**src/rtl/serial_adder_pkg.sv**
```systemverilog
// Shared definitions for the bit-serial adder.
//   ST_IDLE / ST_SHIFT / ST_DONE : FSM state encodings
//   DEFAULT_WIDTH               : default operand width
//   state_t                     : enumerated FSM state type
package serial_adder_pkg;

  localparam logic [1:0] ST_IDLE  = 2'd0;
  localparam logic [1:0] ST_SHIFT = 2'd1;
  localparam logic [1:0] ST_DONE  = 2'd2;

  localparam int DEFAULT_WIDTH = 8;

  typedef enum logic [1:0] {
    IDLE  = ST_IDLE,
    SHIFT = ST_SHIFT,
    DONE  = ST_DONE
  } state_t;

endpackage

```
**src/rtl/halfadder.sv**
```systemverilog
// Half-adder primitive.
//   a, b  : input bits
//   sum   : a xor b
//   carry : a and b
module halfadder (
  input  logic a,
  input  logic b,
  output logic sum,
  output logic carry
);

  assign sum   = a ^ b;
  assign carry = a & b;

endmodule

```
**src/rtl/serial_adder_full_adder.sv**
```systemverilog
// One-bit full adder composed of two half adders.
//   a, b : operand bits
//   cin  : carry in
//   s    : sum bit
//   co   : carry out
module full_adder (
  input  logic a,
  input  logic b,
  input  logic cin,
  output logic s,
  output logic co
);

  logic s1;
  logic c1;
  logic c2;

  halfadder u_ha0 (
    .a     (a),
    .b     (b),
    .sum   (s1),
    .carry (c1)
  );

  halfadder u_ha1 (
    .a     (s1),
    .b     (cin),
    .sum   (s),
    .carry (c2)
  );

  // Both half-adder carries can never be high together, so OR is exact.
  assign co = c1 | c2;

endmodule

```
**src/rtl/serial_adder.sv**
```systemverilog
// Bit-serial WIDTH-bit adder: one bit per clock, LSB first.
//   clk, rst            : clock, synchronous active-high reset
//   in_valid/in_ready   : operand handshake, a/b sampled on accept
//   out_valid/out_ready : result handshake
//   sum, carry          : a + b mod 2^WIDTH and its carry-out
module serial_adder
  import serial_adder_pkg::*;
#(
  parameter int WIDTH = DEFAULT_WIDTH
) (
  input  logic             clk,
  input  logic             rst,
  input  logic             in_valid,
  output logic             in_ready,
  input  logic [WIDTH-1:0] a,
  input  logic [WIDTH-1:0] b,
  output logic             out_valid,
  input  logic             out_ready,
  output logic [WIDTH-1:0] sum,
  output logic             carry
);

  localparam int CW = (WIDTH > 1) ? $clog2(WIDTH) : 1;
  localparam logic [CW-1:0] LAST_BIT = CW'(WIDTH - 1);

  state_t           state_q;
  state_t           state_d;
  logic             in_ready_q;
  logic [WIDTH-1:0] ra_q;
  logic [WIDTH-1:0] rb_q;
  logic [WIDTH-1:0] acc_q;
  logic [WIDTH-1:0] sum_q;
  logic             carry_q;
  logic             c_q;
  logic [CW-1:0]    cnt_q;
  logic             fa_s;
  logic             fa_co;
  logic             accept;
  logic             last_bit;

  full_adder u_fa (
    .a   (ra_q[0]),
    .b   (rb_q[0]),
    .cin (c_q),
    .s   (fa_s),
    .co  (fa_co)
  );

  // in_ready_q is only ever high while in IDLE, so it alone qualifies accept.
  assign accept   = in_valid && in_ready_q;
  assign last_bit = (cnt_q == LAST_BIT);

  always_comb begin
    state_d = state_q;
    case (state_q)
      IDLE:    if (accept)    state_d = SHIFT;
      SHIFT:   if (last_bit)  state_d = DONE;
      DONE:    if (out_ready) state_d = IDLE;
      default:                state_d = IDLE;
    endcase
  end

  always_ff @(posedge clk) begin
    if (rst) begin
      state_q    <= IDLE;
      in_ready_q <= 1'b0;
      ra_q       <= '0;
      rb_q       <= '0;
      acc_q      <= '0;
      sum_q      <= '0;
      carry_q    <= 1'b0;
      c_q        <= 1'b0;
      cnt_q      <= '0;
    end else begin
      state_q    <= state_d;
      // Registered so in_ready stays low during reset and never depends
      // combinationally on in_valid or out_ready.
      in_ready_q <= (state_d == IDLE);
      if (accept) begin
        ra_q  <= a;
        rb_q  <= b;
        c_q   <= 1'b0;
        cnt_q <= '0;
      end else if (state_q == SHIFT) begin
        ra_q  <= ra_q >> 1;
        rb_q  <= rb_q >> 1;
        acc_q <= {fa_s, acc_q[WIDTH-1:1]};
        c_q   <= fa_co;
        cnt_q <= cnt_q + CW'(1);
        // Published outputs only change when a full result is ready, so the
        // previous result stays visible while the next one is computed.
        if (last_bit) begin
          sum_q   <= {fa_s, acc_q[WIDTH-1:1]};
          carry_q <= fa_co;
        end
      end
    end
  end

  assign in_ready  = in_ready_q;
  assign out_valid = (state_q == DONE);
  assign sum       = sum_q;
  assign carry     = carry_q;

endmodule

```
**config.mk**
```make
export PLATFORM = ihp-sg13g2
export DESIGN_NAME = serial_adder
export DESIGN_NICKNAME = d
export VERILOG_FILES = /design/src/rtl/serial_adder_pkg.sv /design/src/rtl/halfadder.sv /design/src/rtl/serial_adder_full_adder.sv /design/src/rtl/serial_adder.sv
export SDC_FILE = /design/constraint.sdc
export NUM_CORES = 1
export LEC_CHECK = 0
export ABC_AREA = 1
export BUFFER_PORTS_ARGS = -buffer_cell sg13g2_buf_4
export CAP_MARGIN = 30
export CORE_MARGIN = 24
export CORE_UTILIZATION = 55
export DETAILED_ROUTE_END_ITERATION = 6
export MAX_ROUTING_LAYER = Metal4
export PLACE_DENSITY = 0.79
export SETUP_SLACK_MARGIN = 0.05
export SLEW_MARGIN = 20
export SYNTH_ARGS = -nofsm -noshare
export SYNTH_HDL_FRONTEND = slang
export SYNTH_SLANG_ARGS = --single-unit
```
**constraint.sdc**
```tcl
create_clock -name clk -period 1.6 [get_ports clk]
set_input_delay 0.08 -clock clk [delete_from_list [all_inputs] [get_ports clk]]
set_output_delay 0.08 -clock clk [all_outputs]
set_load 0.02 [all_outputs]
```
* Word-level counts from Yosys, hierarchy flattened
Index checks and enable logic that the tools add are counted.
** Word-level totals
- Register bits after elaboration :: 40
- Latch bits :: 0
- Bits in writable memories :: 0
- Memory bits (read-only) :: 0
- Output and inout bits :: 11
- Word-level logic and storage cells :: 34
- Memories kept :: 0
** Cells by class
- Add/sub/neg operators :: 1
- $mul :: 0
- Div/mod/pow operators :: 0
- Order comparisons :: 0
- Equality and inequality tests :: 3
- Shift operators :: 0
- Muxes and demuxes :: 8
- Bitwise logic cells :: 6
- Reduce and logical (&&, ||, !) cells :: 7
** Operators by type and width (count)
- $mux W8 :: 4
- $mux W2 :: 3
- $pmux W2 S3 :: 1
- $logic_not A2 Y1 :: 2
- $add A3 B1 Y3 const B :: 1
- $eq A3 B3 Y1 const B :: 1
- $reduce_and A3 Y1 :: 1
- $and A1 B1 Y1 :: 2
- $eq A2 B1 Y1 const B :: 1
- $eq A2 B2 Y1 const B :: 1
- $reduce_and A2 Y1 :: 1
- $reduce_bool A2 Y1 :: 1
- $reduce_or A2 Y1 :: 1
- $xor A1 B1 Y1 :: 2
- $logic_and A1 B1 Y1 :: 1
- $not A1 Y1 :: 1
- $or A1 B1 Y1 :: 1

* Logic depth before layout (Yosys ltp)
Gate-level depths: netlist of run 1.
- Word-level depth :: 4
- Depth in mapped cells :: 9
- Depth with buffers taken out :: 7

* Modules after synthesis
From an unflattened synthesis of run 1, not the netlist that was laid out.
** Second synthesis, totals
- Cells, all modules :: 252
- Area, all modules :: 3625.1 µm²
** Modules (own cells, without submodules)
- serial_adder :: times used 1, cells an instance 243, area each 3545.3 µm², seq. area each 1910.6 µm²
- halfadder :: times used 2, cells an instance 3, area each 27.2 µm², seq. area each 0.0 µm²
- full_adder :: times used 1, cells an instance 3, area each 25.4 µm², seq. area each 0.0 µm²

* Worst setup path after synthesis of run 1
No wires, ideal clock.
- Path kind :: register to register
- Start :: register in_ready_q, in the netlist in_ready
- End :: register ra_q[2]
- Setup time :: 0.126 ns
- Arrival :: 0.859 ns
- Data required time :: 1.474 ns
- Setup slack :: 0.615 ns
- Cell stages (with the launch flop) :: 8
- Buffers on the path :: 2
- Path through :: dfrbpq_1 -> nand2_1 -> nand2_2 -> buf_4 -> buf_1 -> nor2b_1 -> nor2b_1 -> a21oi_1
** On the way
- Longest elaborated chain between the ends :: 2
** RTL lines
- from (decl) :: RTL line serial_adder.sv:28 : logic in_ready_q;
- from (signal assigned) :: RTL line serial_adder.sv:78 : in_ready_q <= (state_d == IDLE);
- $logic_and A1 B1 Y1 * :: RTL line serial_adder.sv:50 : assign accept = in_valid && in_ready_q;
- $mux W8 or $reduce_bool A2 Y1 (tied branches)
- to (signal assigned) :: RTL line serial_adder.sv:85 : ra_q <= ra_q >> 1;
- to (decl) :: RTL line serial_adder.sv:29 : logic [WIDTH-1:0] ra_q;
Mark *: on every way between the ends. The rest lies on a longest branch, timed or not.
A chain may end at the register's enable or synchronous reset.

* Worst setup path after layout of run 1
- Start :: register state_q[0]
- End :: register ra_q[1]
** On the way
- Longest elaborated chain between the ends :: 2
** RTL lines
- from (decl) :: RTL line serial_adder.sv:26 : state_t state_q;
- from (signal assigned) :: RTL line serial_adder.sv:75 : state_q <= state_d;
- $eq A2 B1 Y1 :: RTL line serial_adder.sv:84 : end else if (state_q == SHIFT) begin
- $reduce_bool A2 Y1 (no line)
No other way between the ends.

==> results of run 1 <==
## flip-flops by register name (all words and copies together) (netlist names)
register	count
ra_q	8
rb_q	8
sum	8
acc_q	7
cnt_q	3
state_q	2
c_q	1
carry	1
in_ready	1
## power groups by stage
stage / combinational [W] / clock (W) / sequential [W]
after floorplan: 0.0000913 / 0 / 0.00139
after global placement: 0.000138 / 0 / 0.00140
after CTS: 0.000143 / 0.000431 / 0.00138
final: 0.000143 / 0.000417 / 0.00138
after global routing: 0.000162 / 0.000470 / 0.00138
after detailed placement: 0.000140 / 0 / 0.00140
## per-layer routing
metal	vias to the layer above	GRT usage, %
Metal1	884	-
Metal2	683	13.9
Metal3	16	7.94
Metal4	0	0
Metal5	-	-
## area by class of cell
class                           instances  area (um2)
Clock buffer                            9         131
Timing Repair Buffer                   44         546
Clock inverter                          1        5.44
Tie cell                               39         283
Fill cell                             312        1660
Inverter                               16        90.7
Multi-Input combinational cell        167        1360
Sequential cell                        39        1910
## critical path: stages, from the launching register on
cell and delay (ns):
dfrbpq_1 0.21, inv_2 0.04, nor2_2 0.14, nand2_2 0.15, buf_1 0.17, buf_1 0.15, nor2b_1 0.08, nor2b_1 0.05
a21oi_1 0.06
## cells in the final DEF (no fill, tap or decap), drive strengths merged
cell / n
nor2: 39
a22oi: 2
dlygate4sd3: 1
nor3: 2
nand2b: 3
dfrbpq: 39
a21oi: 21
nand3: 7
tiehi: 39
buf: 52
nand2: 56
xnor2: 1
inv: 17
nor2b: 27
o21ai: 9
## what timing repair did
| action | in CTS | in global routing |
|---|---|---|
| hold buffers | 1 | 0 |
| endpoints found under the setup margin | 0 | 0 |
| hold endpoints to repair | 2 | 0 |
## cells by family after synthesis
logic type / Yosys count / share of synthesized area [%]
AND/OR/NAND/NOR: 134 / 30.5
flip-flops: 39 / 55.2
AO/OA/AOI/OAI: 32 / 8.49
buffers and inverters: 25 / 5.24
XOR/XNOR: 1 / 0.419
other: 1 / 0.210
## through the flow
stage	util (%)	hold slack, ns	worst slack [ns]
floorplan	-	0.208	0.615
global placement	69.8	0.227	0.449
detailed placement	69.8	0.231	0.426
CTS	72.3	0.0395	0.417
global route	72.3	0.0325	0.261
finish	72.3	0.0511	0.409
## how the worst max path moves through the flow
stage               slack (ns)  endpoint  cells after the start  startpoint
floorplan                 0.61   ra_q[2]                      7    in_ready
global placement          0.45    sum[4]                      8  state_q[0]
detailed placement        0.43    sum[5]                      8  state_q[0]
CTS                       0.42   ra_q[1]                      7    in_ready
global route              0.26    sum[5]                      8  state_q[0]
finish                    0.41   ra_q[1]                      8  state_q[0]
==> flow_summary.ini, run 1 <==
[run_status]
status = complete, no violations

[pwr]
seq_power_share_pct = 71.1
max-vdd-ir-drop_mv = 12.4
power_frac_clock_pct = 21.5
swShare_pct = 15.6
internal_power_w = 0.00164
power_w = 0.00194
p_leak_nw = 120
pwr-share-comb_pct = 7.4
p_sw_w = 0.000303
power_density_nw_per_um2 = 449

[critical_path]
r2r_cells = 8
start_kind = register
cp.arrival_ns = 1.29
crit_type = reg2reg
critPathRequiredTime_ns = 1.70
crit_fanout = 8
r2r-end = ra_q[1]
r2r_start = state_q[0]
rrSetupSlack_ns = 0.41
endpoint_kind = register

[timing]
worst_slew_pin_slew_ns = 0.190
hold_viol = 0
clock_skew_ns = 0.00458
slew_viol_final = 0
finalSetupViolations = 0
max_slew_margin_pct = 92.4
fin_crit_ns = 1.19
drv_fanout = 0
finalCritPeriodShare_pct = 74.4
rsz0062_at_grt = false
timing.fmax_mhz = 840
fin_tns_setup_ns = 0

[floorplan]
tap_cells = 0
ios = 31
initial_utilization_pct = 57.8
die_w_um = 127
die_area_um2 = 16200
fp.dieH_um = 127
rows = 20
core-area_um2 = 5990

[cts]
clock_latency_ns = 0.22
cts_resized = 0
clock-sinks = 39
cts_buffer_depth = 2
cts_tree = done
cts_setup_buffers = 0
h-tree-depth = 3
cts-root-buf = buf_4
cts_inserted_buffers = 9
cts.reportedPaths.clkPinSlew_ns = 0.04

[grt]
grt_start_max_net_pins = 9
track_usage_pct = 7.34
grt_pass1_vias = 1673
grt-ovfl-total = 0
grt_pass1_wl_um = 9420
antenna_found_initial = 0

[finish]
fin_area_um2 = 4330
area_growth_pct = 25.1
drive_above_1_share_pct = 14.0
fin_nets = 336
layoutNonFillerInstCount = 315
n_antenna_cell = 0

[hold_path]
hp-class = in2reg
worstHoldStart = b[7]
hold_path_end = rb_q[7]
holdPathStages = 3

[routing]
wirelength_um = 5620
drc = 0
wl_metal4_um = 81
drt-initial-drc-count = 83
antenna_left = 0
first_pass_iters = 4
wl_metal2_um = 3170
top_layer = Metal4
wire_per_inst_um = 17.8
vias = 1583
vias_per_cell = 5.03
wl_metal3_um = 2370

[yosys]
synth.top_cells.by_count = nand2_1 (55), dfrbpq_1 (39), nor2_1 (37)
ys.flop_type = dfrbpq_1
synth_top_area_cell = dfrbpq_1
yosysWarnings = 1
synth_area_leaders = dfrbpq_1 (55%), nand2_1 (12%), nor2_1 (7.8%)
ys_types = 20
synth_top_area_share_pct = 55.2
yosysMostFrequentCell = nand2_1
syn_area_per_cell_um2 = 14.9
syn_area_um2 = 3460
ys_ff_latch = 39
syn_inst = 232
ys_seq_area_share_pct = 55.2

[placed_design]
dp_hpwl_um = 4420
dpl.cell_count = 304
place.gp.congestion = 0.600
io_buffers = 30
placed_area_um2 = 4180

[flow_run]
maxCapViolCount = 0
Power figures use the tool's default switching activity.
==> inputs of run 2 (changes only) <==
ABC_AREA = 0   (was 1)
PLACE_DENSITY = 0.8   (was 0.79)
clock period = 1.15 ns   (was 1.6 ns; I/O delays follow)
==> flow_summary.ini, run 2 <==
[finish]
layout_common_cells = dfrbpq_1 (39), tiehi (39), buf_4 (39), nand2_1 (35)
area_growth_pct = 27.8
drive_above_1_share_pct = 17.4
fillCellCount = 289
fin_area_um2 = 4320
n_antenna_cell = 0
multiInputGateArea_um2 = 1300
fin_nets = 309
regArea_um2 = 1910

[timing]
clock_skew_ns = 0.00444
max_slew_margin_pct = 93.0
timing.fmax_mhz = 997
slew_viol_final = 0
fin_crit_ns = 1.00
finalCritPeriodShare_pct = 87.2
worst_slew_pin_slew_ns = 0.174
fin_tns_setup_ns = 0
rsz0062_at_grt = false
hold_viol = 0
drv_fanout = 0
setup_ws_ns = 0.147
finalSetupViolations = 0

[cts]
cts-root-buf = buf_4
clock_latency_ns = 0.22
clock-sinks = 39
cts_buffer_depth = 2
cts.reportedPaths.clkPinSlew_ns = 0.04
cts_inserted_buffers = 9
cts_tree = done
h-tree-depth = 3

[grt]
grt_pass1_wl_um = 9300
grt_start_max_net_pins = 9
grt_use_metal2_pct = 13.7
grt-ovfl-total = 0
antenna_found_initial = 0
use_metal4_pct = 0
gr-usage-metal3_pct = 7.84
grt_pass1_vias = 1552
grt.busiest_layer = Metal2
track_usage_pct = 7.24

[critical_path]
worstPathCellList = nor2b_1 > buf_2 > buf_1 > a221oi_1 > nor3_1
r2r-end = ra_q[6]
r2r_start = state_q[0]
crit_type = reg2reg
max_stage_delay_ns = 0.21
critPathRequiredTime_ns = 1.23
slowest_stage = dfrbpq_1
crit_fanout = 8
endpoint_kind = register
start_kind = register
r2r_cells = 5
rrSetupSlack_ns = 0.15
cp.arrival_ns = 1.09

[yosys]
syn_inst = 198
synth.top_cells.by_count = dfrbpq_1 (39), nand2_1 (35), nor2_1 (20), nor3_1 (20)
ys_seq_area_share_pct = 56.6
ys_ff_latch = 39
ys.flop_type = dfrbpq_1
synth_area_leaders = dfrbpq_1 (57%), nand2_1 (7.5%), a221oi_1 (6.0%)
yosysMostFrequentCell = dfrbpq_1
ys_types = 23
syn_area_per_cell_um2 = 17.1
yosysWarnings = 1
synth_top_area_share_pct = 56.6
syn_area_um2 = 3380
synth_top_area_cell = dfrbpq_1

[floorplan]
core-area_um2 = 5910
rows = 20
ios = 31
die_w_um = 126
tap_cells = 0
fp.dieH_um = 126
die_area_um2 = 16000
initial_utilization_pct = 57.1

[hold_path]
hp-class = in2reg
worstHoldStart = b[3]
hold_path_end = rb_q[3]
holdPathStages = 3

[placed_design]
place.gp.congestion = 0.584
placed_area_um2 = 4110
io_buffers = 30
dp_hpwl_um = 4520
post-place-ws_ns = 0.0884

[routing]
first_pass_iters = 4
wirelength_um = 5670
wire_per_inst_um = 19.7
vias = 1507
drt-initial-drc-count = 59
antenna_left = 0
vias_per_cell = 5.23
drc = 0

[pwr]
p_leak_nw = 121
max-vdd-ir-drop_mv = 6.45
power_density_nw_per_um2 = 626

[flow_run]
maxCapViolCount = 0

[run_status]
status = complete, no violations
-- run 2: cell count changes in the layout (fill, tap and decap cells not counted), sizes merged, moves of 3 or more --
cell / change
a221oi: +14
inv: -15
nand2: -21
o21ai: -7
nand3: -6
nor3: +19
nor2: -19
xnor2: +3
nor2b: -9
buf: +12
a21oi: -3
-- run 2: cells by family (layout without fill, tap and decap cells) --
family / count (synthesis) / after routing / share of synthesized area, %
compound gates: 36 / 36 / 12.0
xor+xnor: 5 / 5 / 2.15
buf+inv: 17 / 69 / 4.78
flops: 39 / 39 / 56.6
other cells: 1 / 39 / 0.215
simple gates: 100 / 100 / 24.3
-- run 2: worst max path at each step --
stage                from  endpoint  slack, ns
6_report       state_q[0]   ra_q[6]       0.15
3_5_place_dp   state_q[0]   rb_q[3]       0.09
2_1_floorplan    in_ready     carry       0.19
3_3_place_gp   state_q[0]   rb_q[2]       0.17
4_1_cts        state_q[0]   rb_q[3]       0.08
5_1_grt        state_q[0]   ra_q[6]       0.04
-- run 2: layer usage --
layer,up-vias,routed length [um]
Metal3,28,2250
Metal2,628,3260
Metal1,851,-
Metal5,-,0
Metal4,0,162
-- run 2: layout make-up --
class / count / area share (%)
clock buffers: 9 / 3.03
clock inverters: 1 / 0.126
inverters: 1 / 0.126
multi-input cells: 141 / 30.1
flip-flops and latches: 39 / 44.2
tie cells: 39 / 6.55
repair buffers: 58 / 15.8
-- run 2: power breakdown --
group | switching, W | total [W] | internal (W)
Clock | 0.000284 | 0.000573 | 0.000289
Combinational | 0.000109 | 0.000214 | 0.000105
Sequential | 0.0000195 | 0.00192 | 0.00190
-- run 2: critical path, delay by kind of cell (launching register included) --
| family | cells | cell delay, ns |
|---|---|---|
| AO/OA/AOI/OAI | 1 | 0.10 |
| buffers and inverters | 2 | 0.29 |
| flip-flops | 1 | 0.21 |
| AND/OR/NAND/NOR | 2 | 0.26 |
-- run 2: repair_timing --
item	CTS	global route
resized for setup	0	5
hold buffers	1	2
hold endpoints to repair	3	2
endpoints found under the setup margin	0	30
setup buffers	0	2
-- run 2: metrics by stage --
step	util, %	hold slack, ns	power, W	instances
finish	73.0	0.0228	0.00270	288
CTS	72.0	0.0119	0.00272	284
global placement	69.4	0.209	0.00214	273
floorplan	-	0.181	0.00207	236
global route	73.0	0.00778	0.00282	288
detailed placement	69.4	0.214	0.00214	273
==> inputs of run 3 (changes only) <==
==> constraint.sdc (replaced) <==
create_clock -name clk -period 1.15 [get_ports clk]
set_input_delay 0.115 -clock clk [delete_from_list [all_inputs] [get_ports clk]]
set_output_delay 0.115 -clock clk [all_outputs]
set_load 0.02 [all_outputs]
==> flow_summary.ini, run 3 (synthesis results as in run 2) <==
[critical_path]
cp.arrival_ns = 1.10
rrSetupSlack_ns = 0.15
crit_type = reg2reg
r2r_cells = 6
max_stage_delay_ns = 0.21
crit_fanout = 8
worstPathCellList = nor2b_1 > buf_2 > buf_1 > nor2b_1 > a221oi_1 > nor3_1
endpoint_kind = register
slowest_stage = dfrbpq_1
critPathRequiredTime_ns = 1.25
crit_top_cell = nor2b_1
start_kind = register

[routing]
wl_metal3_um = 2340
wire_per_inst_um = 19.7
drc = 0
vias_per_cell = 5.53
wl_metal4_um = 154
wl_metal2_um = 3030
vias = 1553
wirelength_um = 5530
antenna_left = 0
drt-initial-drc-count = 71
first_pass_iters = 4

[pwr]
swShare_pct = 15.2
pwr-share-comb_pct = 7.7
power_frac_clock_pct = 21.1
seq_power_share_pct = 71.2
internal_power_w = 0.00228
p_leak_nw = 123
p_sw_w = 0.000409
max-vdd-ir-drop_mv = 3.88
power_density_nw_per_um2 = 635

[timing]
clock_skew_ns = 0.00273
max_slew_margin_pct = 92.2
fin_tns_setup_ns = 0
hold_viol = 0
finalSetupViolations = 0
slew_viol_final = 0
timing.fmax_mhz = 1000
worst_slew_pin_slew_ns = 0.195
rsz0062_at_grt = false
fin_crit_ns = 0.996
finalCritPeriodShare_pct = 86.6
drv_fanout = 0

[cts]
cts_inserted_buffers = 9
cts_tree = done
h-tree-depth = 3
cts-root-buf = buf_4
hold_buffers = 0
cts.reportedPaths.clkPinSlew_ns = 0.04
clock_latency_ns = 0.22
cts_buffer_depth = 2
clock-sinks = 39

[floorplan]
rows = 20
die_w_um = 126
fp.dieH_um = 126
die_area_um2 = 16000
initial_utilization_pct = 57.1
tap_cells = 0
ios = 31
core-area_um2 = 5910

[finish]
fillCellCount = 298
fin_nets = 302
area_growth_pct = 25.5
drive_above_1_share_pct = 17.8
n_antenna_cell = 0
final_util_pct = 71.7
layout_common_cells = dfrbpq_1 (39), tiehi (39), buf_4 (39), nand2_1 (35)

[placed_design]
place.gp.congestion = 0.584
dp_hpwl_um = 4460
io_buffers = 30

[grt]
grt_start_max_net_pins = 9
grt_pass1_vias = 1592
track_usage_pct = 7.17
antenna_found_initial = 0
grt_pass1_wl_um = 9270
grt-ovfl-total = 0

[run_status]
status = complete, no violations

[hold_path]
holdPathStages = 2
hp-class = in2reg

[flow_run]
maxCapViolCount = 0
run 3: cell types whose count changed in the layout (fill, tap and decap cells not counted):
cell           change
dlygate4sd3_1      -3
and2_1             +1
and2_2             -1
buf_1              -5
buf_2              +1
run 3: power by group through the flow:
| stage | clock network [W] | registers [W] | logic [W] |
|---|---|---|---|
| floorplan | 0 | 0.00193 | 0.000140 |
| global placement | 0 | 0.00194 | 0.000200 |
| detailed placement | 0 | 0.00194 | 0.000203 |
| CTS | 0.000590 | 0.00192 | 0.000204 |
| global route | 0.000652 | 0.00192 | 0.000233 |
| finish | 0.000567 | 0.00192 | 0.000209 |
run 3: metal layers:
layer   part of all wire [%]  GRT usage [%]
Metal5                     0              -
Metal4                   2.8              0
Metal3                    42           7.62
Metal2                    55           13.7
run 3: what timing repair did:
action / 4_1_cts / 5_1_grt
setup endpoints to repair: 0 / 24
gates resized for setup: 0 / 4
setup buffers: 0 / 0
hold endpoints to repair: 0 / 0
run 3: final timing paths:
| kind | startpoint | end |
|---|---|---|
| setup / recovery | state_q[0] | ra_q[0] |
| hold / removal | rst | state_q[1] |
| setup reg to reg | state_q[0] | ra_q[0] |
| hold reg to reg | acc_q[1] | sum[0] |
run 3: worst max-delay path: cells and delay by family, from the launching register on:
kind | cells | cell delay (ns)
buffers and inverters | 2 | 0.30
DFF | 1 | 0.21
and+or+nand+nor | 3 | 0.27
AOI/OAI and AO/OA | 1 | 0.10
run 3: metrics by stage:
| step | instances | worst slack, ns | total power [W] | area (um2) | hold WS [ns] |
|---|---|---|---|---|---|
| global route | 281 | 0.0546 | 0.00280 | 4240 | 0.0213 |
| detailed placement | 271 | 0.0927 | 0.00214 | 4100 | 0.271 |
| floorplan | 236 | 0.190 | 0.00207 | 3650 | 0.238 |
| global placement | 271 | 0.136 | 0.00214 | 4100 | 0.269 |
| finish | 281 | 0.154 | 0.00269 | 4240 | 0.0483 |
| CTS | 281 | 0.0740 | 0.00271 | 4230 | 0.0343 |
run 3: area by class of cell:
cell class,count,area (um2),share of cell area [%]
sequential,39,1910,45.1
multi-input combinational,141,1300,30.6
timing repair buffer,51,606,14.3
tie,39,283,6.68
clock buffer,9,131,3.08
clock inverter,1,5.44,0.128
inverter,1,5.44,0.128
